`src/rtl/sort_step_ctrl.sv`:
```
`default_nettype none
// ============================================================================
// Module   : sort_step_ctrl
// Purpose  : Step-command generator in front of the bubble sort engine.
//            Synchronises and debounces the three push buttons, keeps the
//            pause state, produces timed auto-advance pulses while running,
//            and produces single / auto-repeating forward and back step
//            pulses while paused.
// Revision : 1.0 - initial release
// ----------------------------------------------------------------------------
// Ports:
//   clk        in   system clock, all state on posedge
//   rst_n      in   asynchronous active-low reset
//   btnC       in   raw button, pause/continue toggle
//   btnR       in   raw button, step forward
//   btnL       in   raw button, step back
//   run        in   sort enable level, synchronous to clk
//   done       in   sort-complete flag from the engine
//   step_fwd   out  one-cycle pulse, engine performs one compare/swap step
//   step_back  out  one-cycle pulse, engine moves back one step
//   paused     out  registered pause state
// ============================================================================
module sort_step_ctrl #(
  parameter int DEBOUNCE_CYCLES = 1_000_000,
  parameter int STEP_PERIOD     = 100_000_000,
  parameter int REPEAT_DELAY    = 50_000_000,
  parameter int REPEAT_PERIOD   = 10_000_000
) (
  input  logic clk,
  input  logic rst_n,
  input  logic btnC,
  input  logic btnR,
  input  logic btnL,
  input  logic run,
  input  logic done,
  output logic step_fwd,
  output logic step_back,
  output logic paused
);

  // --------------------------------------------------------------------------
  // Counter widths
  // --------------------------------------------------------------------------
  localparam int C_DB_W   = $clog2(DEBOUNCE_CYCLES);
  localparam int C_PER_W  = $clog2(STEP_PERIOD);
  localparam int C_RPT_MAX = (REPEAT_DELAY > REPEAT_PERIOD) ? REPEAT_DELAY : REPEAT_PERIOD;
  localparam int C_RPT_W  = $clog2(C_RPT_MAX);

  // Button index map shared by the debounce and repeat logic.
  localparam int C_BTN_C = 0;
  localparam int C_BTN_R = 1;
  localparam int C_BTN_L = 2;

  typedef enum logic [1:0] {
    ST_IDLE   = 2'd0,
    ST_HOLD   = 2'd1,
    ST_REPEAT = 2'd2
  } rpt_state_t;

  // --------------------------------------------------------------------------
  // Shared signals
  // --------------------------------------------------------------------------
  logic [2:0] w_btn_raw;
  logic [2:0] w_press;     // one-cycle press events, one per button
  logic [2:1] w_stable;    // debounced levels of the step buttons
  logic [1:0] w_rpt_pulse; // [0] forward FSM, [1] back FSM
  logic [1:0] w_rpt_idle;

  logic                r_paused;
  logic                r_step_fwd;
  logic                r_step_back;
  logic [C_PER_W-1:0]  r_per_cnt;

  logic w_auto;
  logic w_auto_hit;

  assign w_btn_raw = {btnL, btnR, btnC};

  // --------------------------------------------------------------------------
  // Synchroniser + debounce + press detect, one slice per button
  // --------------------------------------------------------------------------
  genvar gi;
  for (gi = 0; gi < 3; gi++) begin : g_db
    logic              r_sync1;
    logic              r_sync2;
    logic              r_stable;
    logic              r_stable_d;
    logic [C_DB_W-1:0] r_db_cnt;

    always_ff @(posedge clk or negedge rst_n) begin
      if (!rst_n) begin
        r_sync1    <= 1'b0;
        r_sync2    <= 1'b0;
        r_stable   <= 1'b0;
        r_stable_d <= 1'b0;
        r_db_cnt   <= '0;
      end else begin
        r_sync1    <= w_btn_raw[gi];
        r_sync2    <= r_sync1;
        r_stable_d <= r_stable;
        // The stable level only flips after DEBOUNCE_CYCLES consecutive
        // disagreeing samples; any agreeing sample restarts the count.
        if (r_sync2 == r_stable) begin
          r_db_cnt <= '0;
        end else if (r_db_cnt == C_DB_W'(DEBOUNCE_CYCLES - 1)) begin
          r_stable <= ~r_stable;
          r_db_cnt <= '0;
        end else begin
          r_db_cnt <= r_db_cnt + 1'b1;
        end
      end
    end

    // Rising edge of the debounced level only; releases are not events.
    assign w_press[gi] = r_stable & ~r_stable_d;

    if (gi != C_BTN_C) begin : g_stable_out
      assign w_stable[gi] = r_stable;
    end
  end

  // --------------------------------------------------------------------------
  // Repeat FSMs: index 0 drives step_fwd from btnR, index 1 drives step_back
  // from btnL.
  // --------------------------------------------------------------------------
  genvar gk;
  for (gk = 0; gk < 2; gk++) begin : g_rpt
    localparam int C_OWN   = gk + 1;  // own button index
    localparam int C_OTHER = 2 - gk;  // other step button index
    localparam int C_OFSM  = 1 - gk;  // other FSM index

    rpt_state_t         r_state;
    logic [C_RPT_W-1:0] r_cnt;
    logic               w_keep;
    logic               w_start;
    logic               w_hit_delay;
    logic               w_hit_period;
    logic               w_pulse;

    // Held and still in manual mode.
    assign w_keep = r_paused & w_stable[C_OWN];

    // A press starts a sequence only while paused, only if the other button
    // did not press in the same cycle, and only if the other FSM is idle.
    assign w_start = r_paused & w_press[C_OWN] & ~w_press[C_OTHER] & w_rpt_idle[C_OFSM];

    assign w_hit_delay  = (r_cnt == C_RPT_W'(REPEAT_DELAY - 1));
    assign w_hit_period = (r_cnt == C_RPT_W'(REPEAT_PERIOD - 1));

    always_comb begin
      w_pulse = 1'b0;
      case (r_state)
        ST_IDLE:   w_pulse = w_start;
        ST_HOLD:   w_pulse = w_keep & w_hit_delay;
        ST_REPEAT: w_pulse = w_keep & w_hit_period;
        default:   w_pulse = 1'b0;
      endcase
    end

    always_ff @(posedge clk or negedge rst_n) begin
      if (!rst_n) begin
        r_state <= ST_IDLE;
        r_cnt   <= '0;
      end else begin
        case (r_state)
          ST_IDLE: begin
            r_cnt <= '0;
            if (w_start) begin
              r_state <= ST_HOLD;
            end
          end
          ST_HOLD: begin
            if (!w_keep) begin
              r_state <= ST_IDLE;
              r_cnt   <= '0;
            end else if (w_hit_delay) begin
              r_state <= ST_REPEAT;
              r_cnt   <= '0;
            end else begin
              r_cnt <= r_cnt + 1'b1;
            end
          end
          ST_REPEAT: begin
            if (!w_keep) begin
              r_state <= ST_IDLE;
              r_cnt   <= '0;
            end else if (w_hit_period) begin
              r_cnt <= '0;
            end else begin
              r_cnt <= r_cnt + 1'b1;
            end
          end
          default: begin
            r_state <= ST_IDLE;
            r_cnt   <= '0;
          end
        endcase
      end
    end

    assign w_rpt_pulse[gk] = w_pulse;
    assign w_rpt_idle[gk]  = (r_state == ST_IDLE);
  end

  // --------------------------------------------------------------------------
  // Pause state, auto-advance timer and registered outputs.
  // All step sources look at r_paused before any toggle this cycle.
  // --------------------------------------------------------------------------
  assign w_auto     = run & ~r_paused & ~done;
  assign w_auto_hit = w_auto & (r_per_cnt == C_PER_W'(STEP_PERIOD - 1));

  always_ff @(posedge clk or negedge rst_n) begin
    if (!rst_n) begin
      r_paused    <= 1'b0;
      r_per_cnt   <= '0;
      r_step_fwd  <= 1'b0;
      r_step_back <= 1'b0;
    end else begin
      if (!run) begin
        r_paused <= 1'b0;
      end else if (w_press[C_BTN_C]) begin
        r_paused <= ~r_paused;
      end

      // Held at zero outside auto mode so entry always waits a full period.
      if (!w_auto || w_auto_hit) begin
        r_per_cnt <= '0;
      end else begin
        r_per_cnt <= r_per_cnt + 1'b1;
      end

      // Auto mode needs r_paused=0 and the FSMs only start with r_paused=1,
      // and the two FSMs never run together, so the outputs are exclusive.
      r_step_fwd  <= (w_auto_hit | w_rpt_pulse[0]) & ~done;
      r_step_back <= w_rpt_pulse[1];
    end
  end

  assign step_fwd  = r_step_fwd;
  assign step_back = r_step_back;
  assign paused    = r_paused;

endmodule
`default_nettype wire

```
`config.mk`:
```
export PLATFORM = asap7
export DESIGN_NAME = sort_step_ctrl
export DESIGN_NICKNAME = d
export VERILOG_FILES = /design/src/rtl/sort_step_ctrl.sv
export SDC_FILE = /design/constraint.sdc
export NUM_CORES = 1
export LEC_CHECK = 0
export BUFFER_PORTS_ARGS = -buffer_cell BUFx2_ASAP7_75t_R
export CAP_MARGIN = 20
export CORE_ASPECT_RATIO = 0.7
export CORE_MARGIN = 1
export CORE_UTILIZATION = 45
export CORNER = TC
export DETAILED_ROUTE_END_ITERATION = 10
export GPL_TIMING_DRIVEN = 0
export PLACE_DENSITY = 0.61
export SYNTH_ARGS = -nofsm -noshare
export SYNTH_HDL_FRONTEND = slang
export SYNTH_SLANG_ARGS = --single-unit
```
`constraint.sdc`:
```
# times in ps, capacitances in fF
create_clock -name clk -period 460 [get_ports clk]
set_clock_uncertainty 10 [all_clocks]
set_input_delay 69 -clock clk [delete_from_list [all_inputs] [get_ports clk]]
set_output_delay 69 -clock clk [all_outputs]
set_load 1 [all_outputs]
```
==> reports/qor.yml, run 1 <==
outcome:
  status: "finished clean"
sta:
  clock.fmax_mhz: 2410
  maxSlewViolCount: 0
  min_period_over_period_pct: 90.2
  final.setup.tns_ps: 0
  rsz0062_at_grt: "false"
  setup_viol: 0
  fin_crit_ps: 415
  worstMarginPinSlew_ps: 125
  hold_viol: 0
  maxSlewHeadroom_pct: 61.0
placement:
  place_area_um2: 123
  gp_congestion: 0.542
  dpl.hpwl_um: 1280
  io_buffer_count: 9
critical_path:
  r2r_cells: 7
  path_class: "flop to flop"
  crit_end: "g_rpt[1].r_cnt[19]"
  slowest_stage: "DFFASRHQNx1"
  worstPathArrival_ps: 483
  cp-startpoint: "g_rpt[1].r_cnt[1]"
  start_kind: "flop"
  r2r-start: "g_rpt[1].r_cnt[1]"
  crit_top_cell: "OR5x1"
  worst-path-max-fanout: 10
  cp.depth: 7
  r2r_slack_ps: 45
  max_stage_delay_ps: 74
  cp-end-kind: "flop"
  worstPathRequired_ps: 528
  cp_top_family: "simple AND/OR/NAND/NOR gates"
  r2r-end: "g_rpt[1].r_cnt[19]"
  worstPathCellList: "OR5x1 -> OR3x1 -> OR5x1 -> OR4x1 -> AO21x2 -> BUFx6f -> AND4x2"
  path_buf_inv: 1
floorplan:
  coreArea_um2: 243
  dieArea_um2: 315
  die_h_um: 15.2
  pin_count: 10
  die_width_um: 20.8
  core.rowCount: 48
  start_util_pct: 45.8
global_routing:
  top_usage_layer: "M2"
  grt_max_degree: 71
  use_m3_pct: 13.8
  grt.m2_usage_pct: 18.8
  m4_usage_pct: 2.15
  grt_pass1_vias: 6586
  gr-total-overflow: 0
  globalRouteTotalUtil_pct: 7.39
  grt_first_pass_wirelength_um: 3090
cells_and_area:
  layout.nets: 912
  fin_area_um2: 129
  diodes: 0
  drive_gt1_share_pct: 20.7
  syn_to_final_growth_pct: 15.8
detailed_routing:
  vias: 7181
  drt-total-wl_um: 1830
  drt-pass1-iter-count: 4
  m4_length_um: 132
  wl_m3_um: 875
  drt_first_iter_violations: 230
  drc_errors: 0
  ant_nets: 0
  drt-wirelength-per-cell_um: 1.81
  m2Wirelength_um: 801
  routed_via_density: 7.08
cts:
  cts_tree: "built"
  clk_latency_ps: 85
  cts_resized: 0
  cts_num_sinks: 158
  clockBufferDepth: 2
  cts_root_buf: "BUFx4"
  clkSlewWorstSetupHoldPaths_ps: 17
  cts-htree-levels: 4
  numCtsBuffers: 17
synth:
  synth_cell_types: 25
  synthCells: 707
  yosys_warnings: 1
  ys_seq_elements: 158
  ys.flop_type: "DFFASRHQNx1"
  syn_area_per_cell_um2: 0.157
  seq_area_frac_synth_pct: 53.8
  ys_async_sr_fraction_pct: 100
  syn_area_um2: 111
pwr:
  power_leakage_nw: 87.9
  irDropWorstVdd_mv: 2.42
  power_density_nw_per_um2: 4860
worst_hold_path:
  hold_path_class: "primary input to flop"
job:
  cap_viol_max_count: 0
## synthesized netlist by cell type (all sizes together) (5+ instances only)
library cell,count,area (um2)
INV,44,1.92
BUF,14,1.17
OR4,33,3.37
NOR2,9,0.787
OAI21,31,3.62
DFFASRHQN,158,59.9
OR3,59,5.16
NAND2,85,7.44
AO21,5,0.452
XNOR2,9,1.44
AND2,28,2.45
AND4,26,2.77
OR2,36,3.15
AND3,107,9.36
OR5,15,1.75
XOR2,27,4.33
OA211,6,0.700
OA21,7,0.714
## tightest hold or removal path, stage by stage
cell and delay (ps):
BUFx2 15, BUFx2 17, BUFx2 17
## routing by layer
layer  vias up  part of all wire (%)
M1        2710                     -
M2        4117                    44
M3         330                    48
M4          24                   7.2
M5           0                   1.2
M6           0                     0
M7           -                     0
## registers in the layout, indices dropped and copies added (netlist names)
register,cells
g_rpt.r_cnt,52
g_db.r_stable_d,3
step_fwd,1
g_db.r_stable,3
g_db.r_sync2,3
step_back,1
g_db.r_db_cnt,60
g_rpt.r_state,4
r_per_cnt,27
paused,1
g_db.r_sync1,3
## worst min-delay path by stage
stage               slack, ps             from               to  depth (start not counted)
floorplan                  37  g_db[0].r_sync1  g_db[0].r_sync2                          1
global placement           39  g_db[2].r_sync1  g_db[2].r_sync2                          1
detailed placement         39  g_db[2].r_sync1  g_db[2].r_sync2                          1
CTS                         4             btnL  g_db[2].r_sync1                          3
global route              0.2             btnL  g_db[2].r_sync1                          3
finish                      7             btnL  g_db[2].r_sync1                          3
## kinds of logic (layout without fill, tap and decap cells)
logic type,after synthesis,in the layout,share of synthesized area (%)
xor gates and xnor gates,36,36,5.19
other,1,158,0.0393
DFF,158,158,53.8
and+or+nand+nor,401,401,32.9
buffers and inverters,58,112,2.78
AOI/OAI and AO/OA,53,53,5.34
## stage by stage
step | setup WS, ps | hold slack, ps | util, % | power (mW) | instances
final | 45.1 | 7.19 | 53.1 | 0.627 | 1014
after global routing | 35.9 | 0.221 | 53.1 | 0.648 | 1014
after CTS | 49.0 | 4.18 | 53.1 | 0.633 | 1014
after detailed placement | 53.0 | 39.2 | 50.5 | 0.270 | 971
after global placement | 55.1 | 39.2 | 50.1 | 0.267 | 969
after floorplan | 73.7 | 36.6 | - | 0.257 | 864
## cell type report
class	instances	area [um2]
Buffer	14	1.17
Timing Repair Buffer	22	2.38
Clock inverter	12	1.66
Inverter	44	1.92
Sequential cell	158	59.9
Tap cell	96	2.80
Multi-Input combinational cell	490	48.3
Clock buffer	20	3.85
Fill cell	1216	114
Tie cell	158	6.91
## layout by cell type (no fill, tap or decap), drive strengths merged, types with 5 or more instances in the layout
cell and instances:
DFFASRHQN 158, TIEHI 158, AND3 107, NAND2 85
OR3 59, BUF 56, INV 54, OR2 36
OR4 33, OAI21 31, AND2 28, XOR2 27
AND4 26, OR5 15, NOR2 9, XNOR2 9
OA21 7, OA211 6, AO21 5
## repair_timing
action,4_1_cts,5_1_grt
endpoints found under the hold margin,30,0
setup buffers,0,0
hold buffers,11,0
## report_power, final
part           switching [mW]  total (mW)  internal [mW]
combinational          0.0237      0.0336        0.00990
sequential            0.00348       0.232          0.229
clock                   0.173       0.361          0.188
No activity file was read; power rests on OpenSTA's default activity.
==> inputs of run 2 (changes only) <==
--- a/config.mk
+++ b/config.mk
@@ -9,11 +9,11 @@
 export CAP_MARGIN = 20
 export CORE_ASPECT_RATIO = 0.7
 export CORE_MARGIN = 1
-export CORE_UTILIZATION = 45
+export CORE_UTILIZATION = 31
 export CORNER = TC
 export DETAILED_ROUTE_END_ITERATION = 10
 export GPL_TIMING_DRIVEN = 0
-export PLACE_DENSITY = 0.61
+export PLACE_DENSITY = 0.45
 export SYNTH_ARGS = -nofsm -noshare
 export SYNTH_HDL_FRONTEND = slang
 export SYNTH_SLANG_ARGS = --single-unit
==> reports/qor.yml, run 2 (synthesis results as in run 1) <==
cells_and_area:
  top_register: "g_db.r_db_cnt"
  stdcell_count: 1031
  largest_register_ffs: 60
  syn_to_final_growth_pct: 17.4
  drive_gt1_share_pct: 20.4
  reg_top3: "g_db.r_db_cnt: 60 flops, g_rpt.r_cnt: 52 flops, r_per_cnt: 27 flops"
  num-fill-cells: 1714
  diodes: 0
  final_cell_mix: "DFFASRHQNx1, TIEHIx1, AND3x1"
  fin_area_um2: 131
  layout.nets: 910
  post-route-util_pct: 37.0
cts:
  cts_resized: 0
  postCtsSetupBuffers: 0
  cts_num_sinks: 158
  cts_root_buf: "BUFx8"
  clockBufferDepth: 2
  cts_tree: "built"
  cts_hold_buffers: 9
  cts-htree-levels: 4
  clk_latency_ps: 82
  numCtsBuffers: 17
  clkSlewWorstSetupHoldPaths_ps: 13
global_routing:
  grt_max_degree: 65
  grt_pass1_vias: 6347
  globalRouteTotalUtil_pct: 5.62
  gr-total-overflow: 0
  grt_first_pass_wirelength_um: 3190
sta:
  final.setup.tns_ps: 0
  setup_ws_ps: 46.0
  hold_viol: 0
  setup_viol: 0
  fin_crit_ps: 414
  maxSlewHeadroom_pct: 64.4
  worstMarginPinSlew_ps: 114
  maxSlewViolCount: 0
  min_period_over_period_pct: 90.0
  fin_hold_ws_ps: 4.99
  clock.fmax_mhz: 2420
  rsz0062_at_grt: "false"
critical_path:
  cp-end-kind: "flop"
  worst-path-max-fanout: 10
  worstPathArrival_ps: 475
  worstPathRequired_ps: 521
  start_kind: "flop"
  path_class: "flop to flop"
worst_hold_path:
  hold_path_class: "primary input to asynchronous set/reset pin"
detailed_routing:
  drc_errors: 0
  ant_nets: 0
  drt-wirelength-per-cell_um: 1.91
  drt_first_iter_violations: 175
  routed_via_density: 6.89
  vias: 7108
  drt-pass1-iter-count: 4
  drt-total-wl_um: 1970
floorplan:
  coreArea_um2: 353
  start_util_pct: 31.5
  dieArea_um2: 440
  core.rowCount: 58
  die_width_um: 24.7
  die_h_um: 17.9
  pin_count: 10
placement:
  placed_cells: 991
  place_area_um2: 123
  pre_cts_slack_ps: 49.7
  dpl.hpwl_um: 1350
  io_buffer_count: 9
  gp_congestion: 0.536
pwr:
  power_leakage_nw: 90.9
  irDropWorstVdd_mv: 1.97
  power_density_nw_per_um2: 5610
  fin_total_pwr_mw: 0.733
job:
  cap_viol_max_count: 0
outcome:
  status: "finished clean"
## run 2: power by group
group	switching [mW]	leakage [nW]	internal, mW	total [mW]
Sequential	0.00336	22.5	0.230	0.233
Combinational	0.0235	58.0	0.00966	0.0332
Clock	0.179	10.4	0.287	0.466
Total	0.206	90.9	0.527	0.733
## run 2: metal layers
layer  global-route usage [%]  wire length (um)  vias to the layer above  share of wire [%]
M2                       15.5              1020                     4218                 52
M4                       1.82                78                       26                4.0
M6                          0                 0                        0                  0
M7                          0                 0                        -                  0
M1                          -                 -                     2705                  -
M3                       9.23               841                      159                 43
M5                       1.44                30                        0                1.5
## run 2: cell type report
cell class | instances | area, um2 | area share [%]
repair buffers | 20 | 2.23 | 1.71
clock inverters | 9 | 0.700 | 0.536
plain buffers | 14 | 1.17 | 0.893
inverters | 44 | 1.92 | 1.47
multi-input cells | 490 | 48.3 | 37.0
well taps | 116 | 3.38 | 2.59
flip-flops and latches | 158 | 59.9 | 45.8
tie cells | 158 | 6.91 | 5.29
clock buffers | 22 | 6.14 | 4.70
## run 2: worst max-delay path: stages, from the launching register on
cell	delay [ps]
DFFASRHQNx1	72
OR5x1	72
OR3x1	50
OR5x1	66
OR4x1	45
AO21x2	40
BUFx6f	29
AND3x1	19
## run 2: worst paths after layout
kind                              startpoint                    to  slack (ps)  cells after the start
max in group asynchronous              rst_n          r_per_cnt[1]         323                      3
min in group clk                        done              step_fwd           7                      3
setup reg to reg           g_rpt[1].r_cnt[1]    g_rpt[1].r_cnt[20]          46                      7
hold reg to reg              g_db[2].r_sync1       g_db[2].r_sync2          37                      1
setup / recovery           g_rpt[1].r_cnt[1]    g_rpt[1].r_cnt[20]          46                      7
hold / removal                         rst_n  g_db[1].r_db_cnt[14]           5                      2
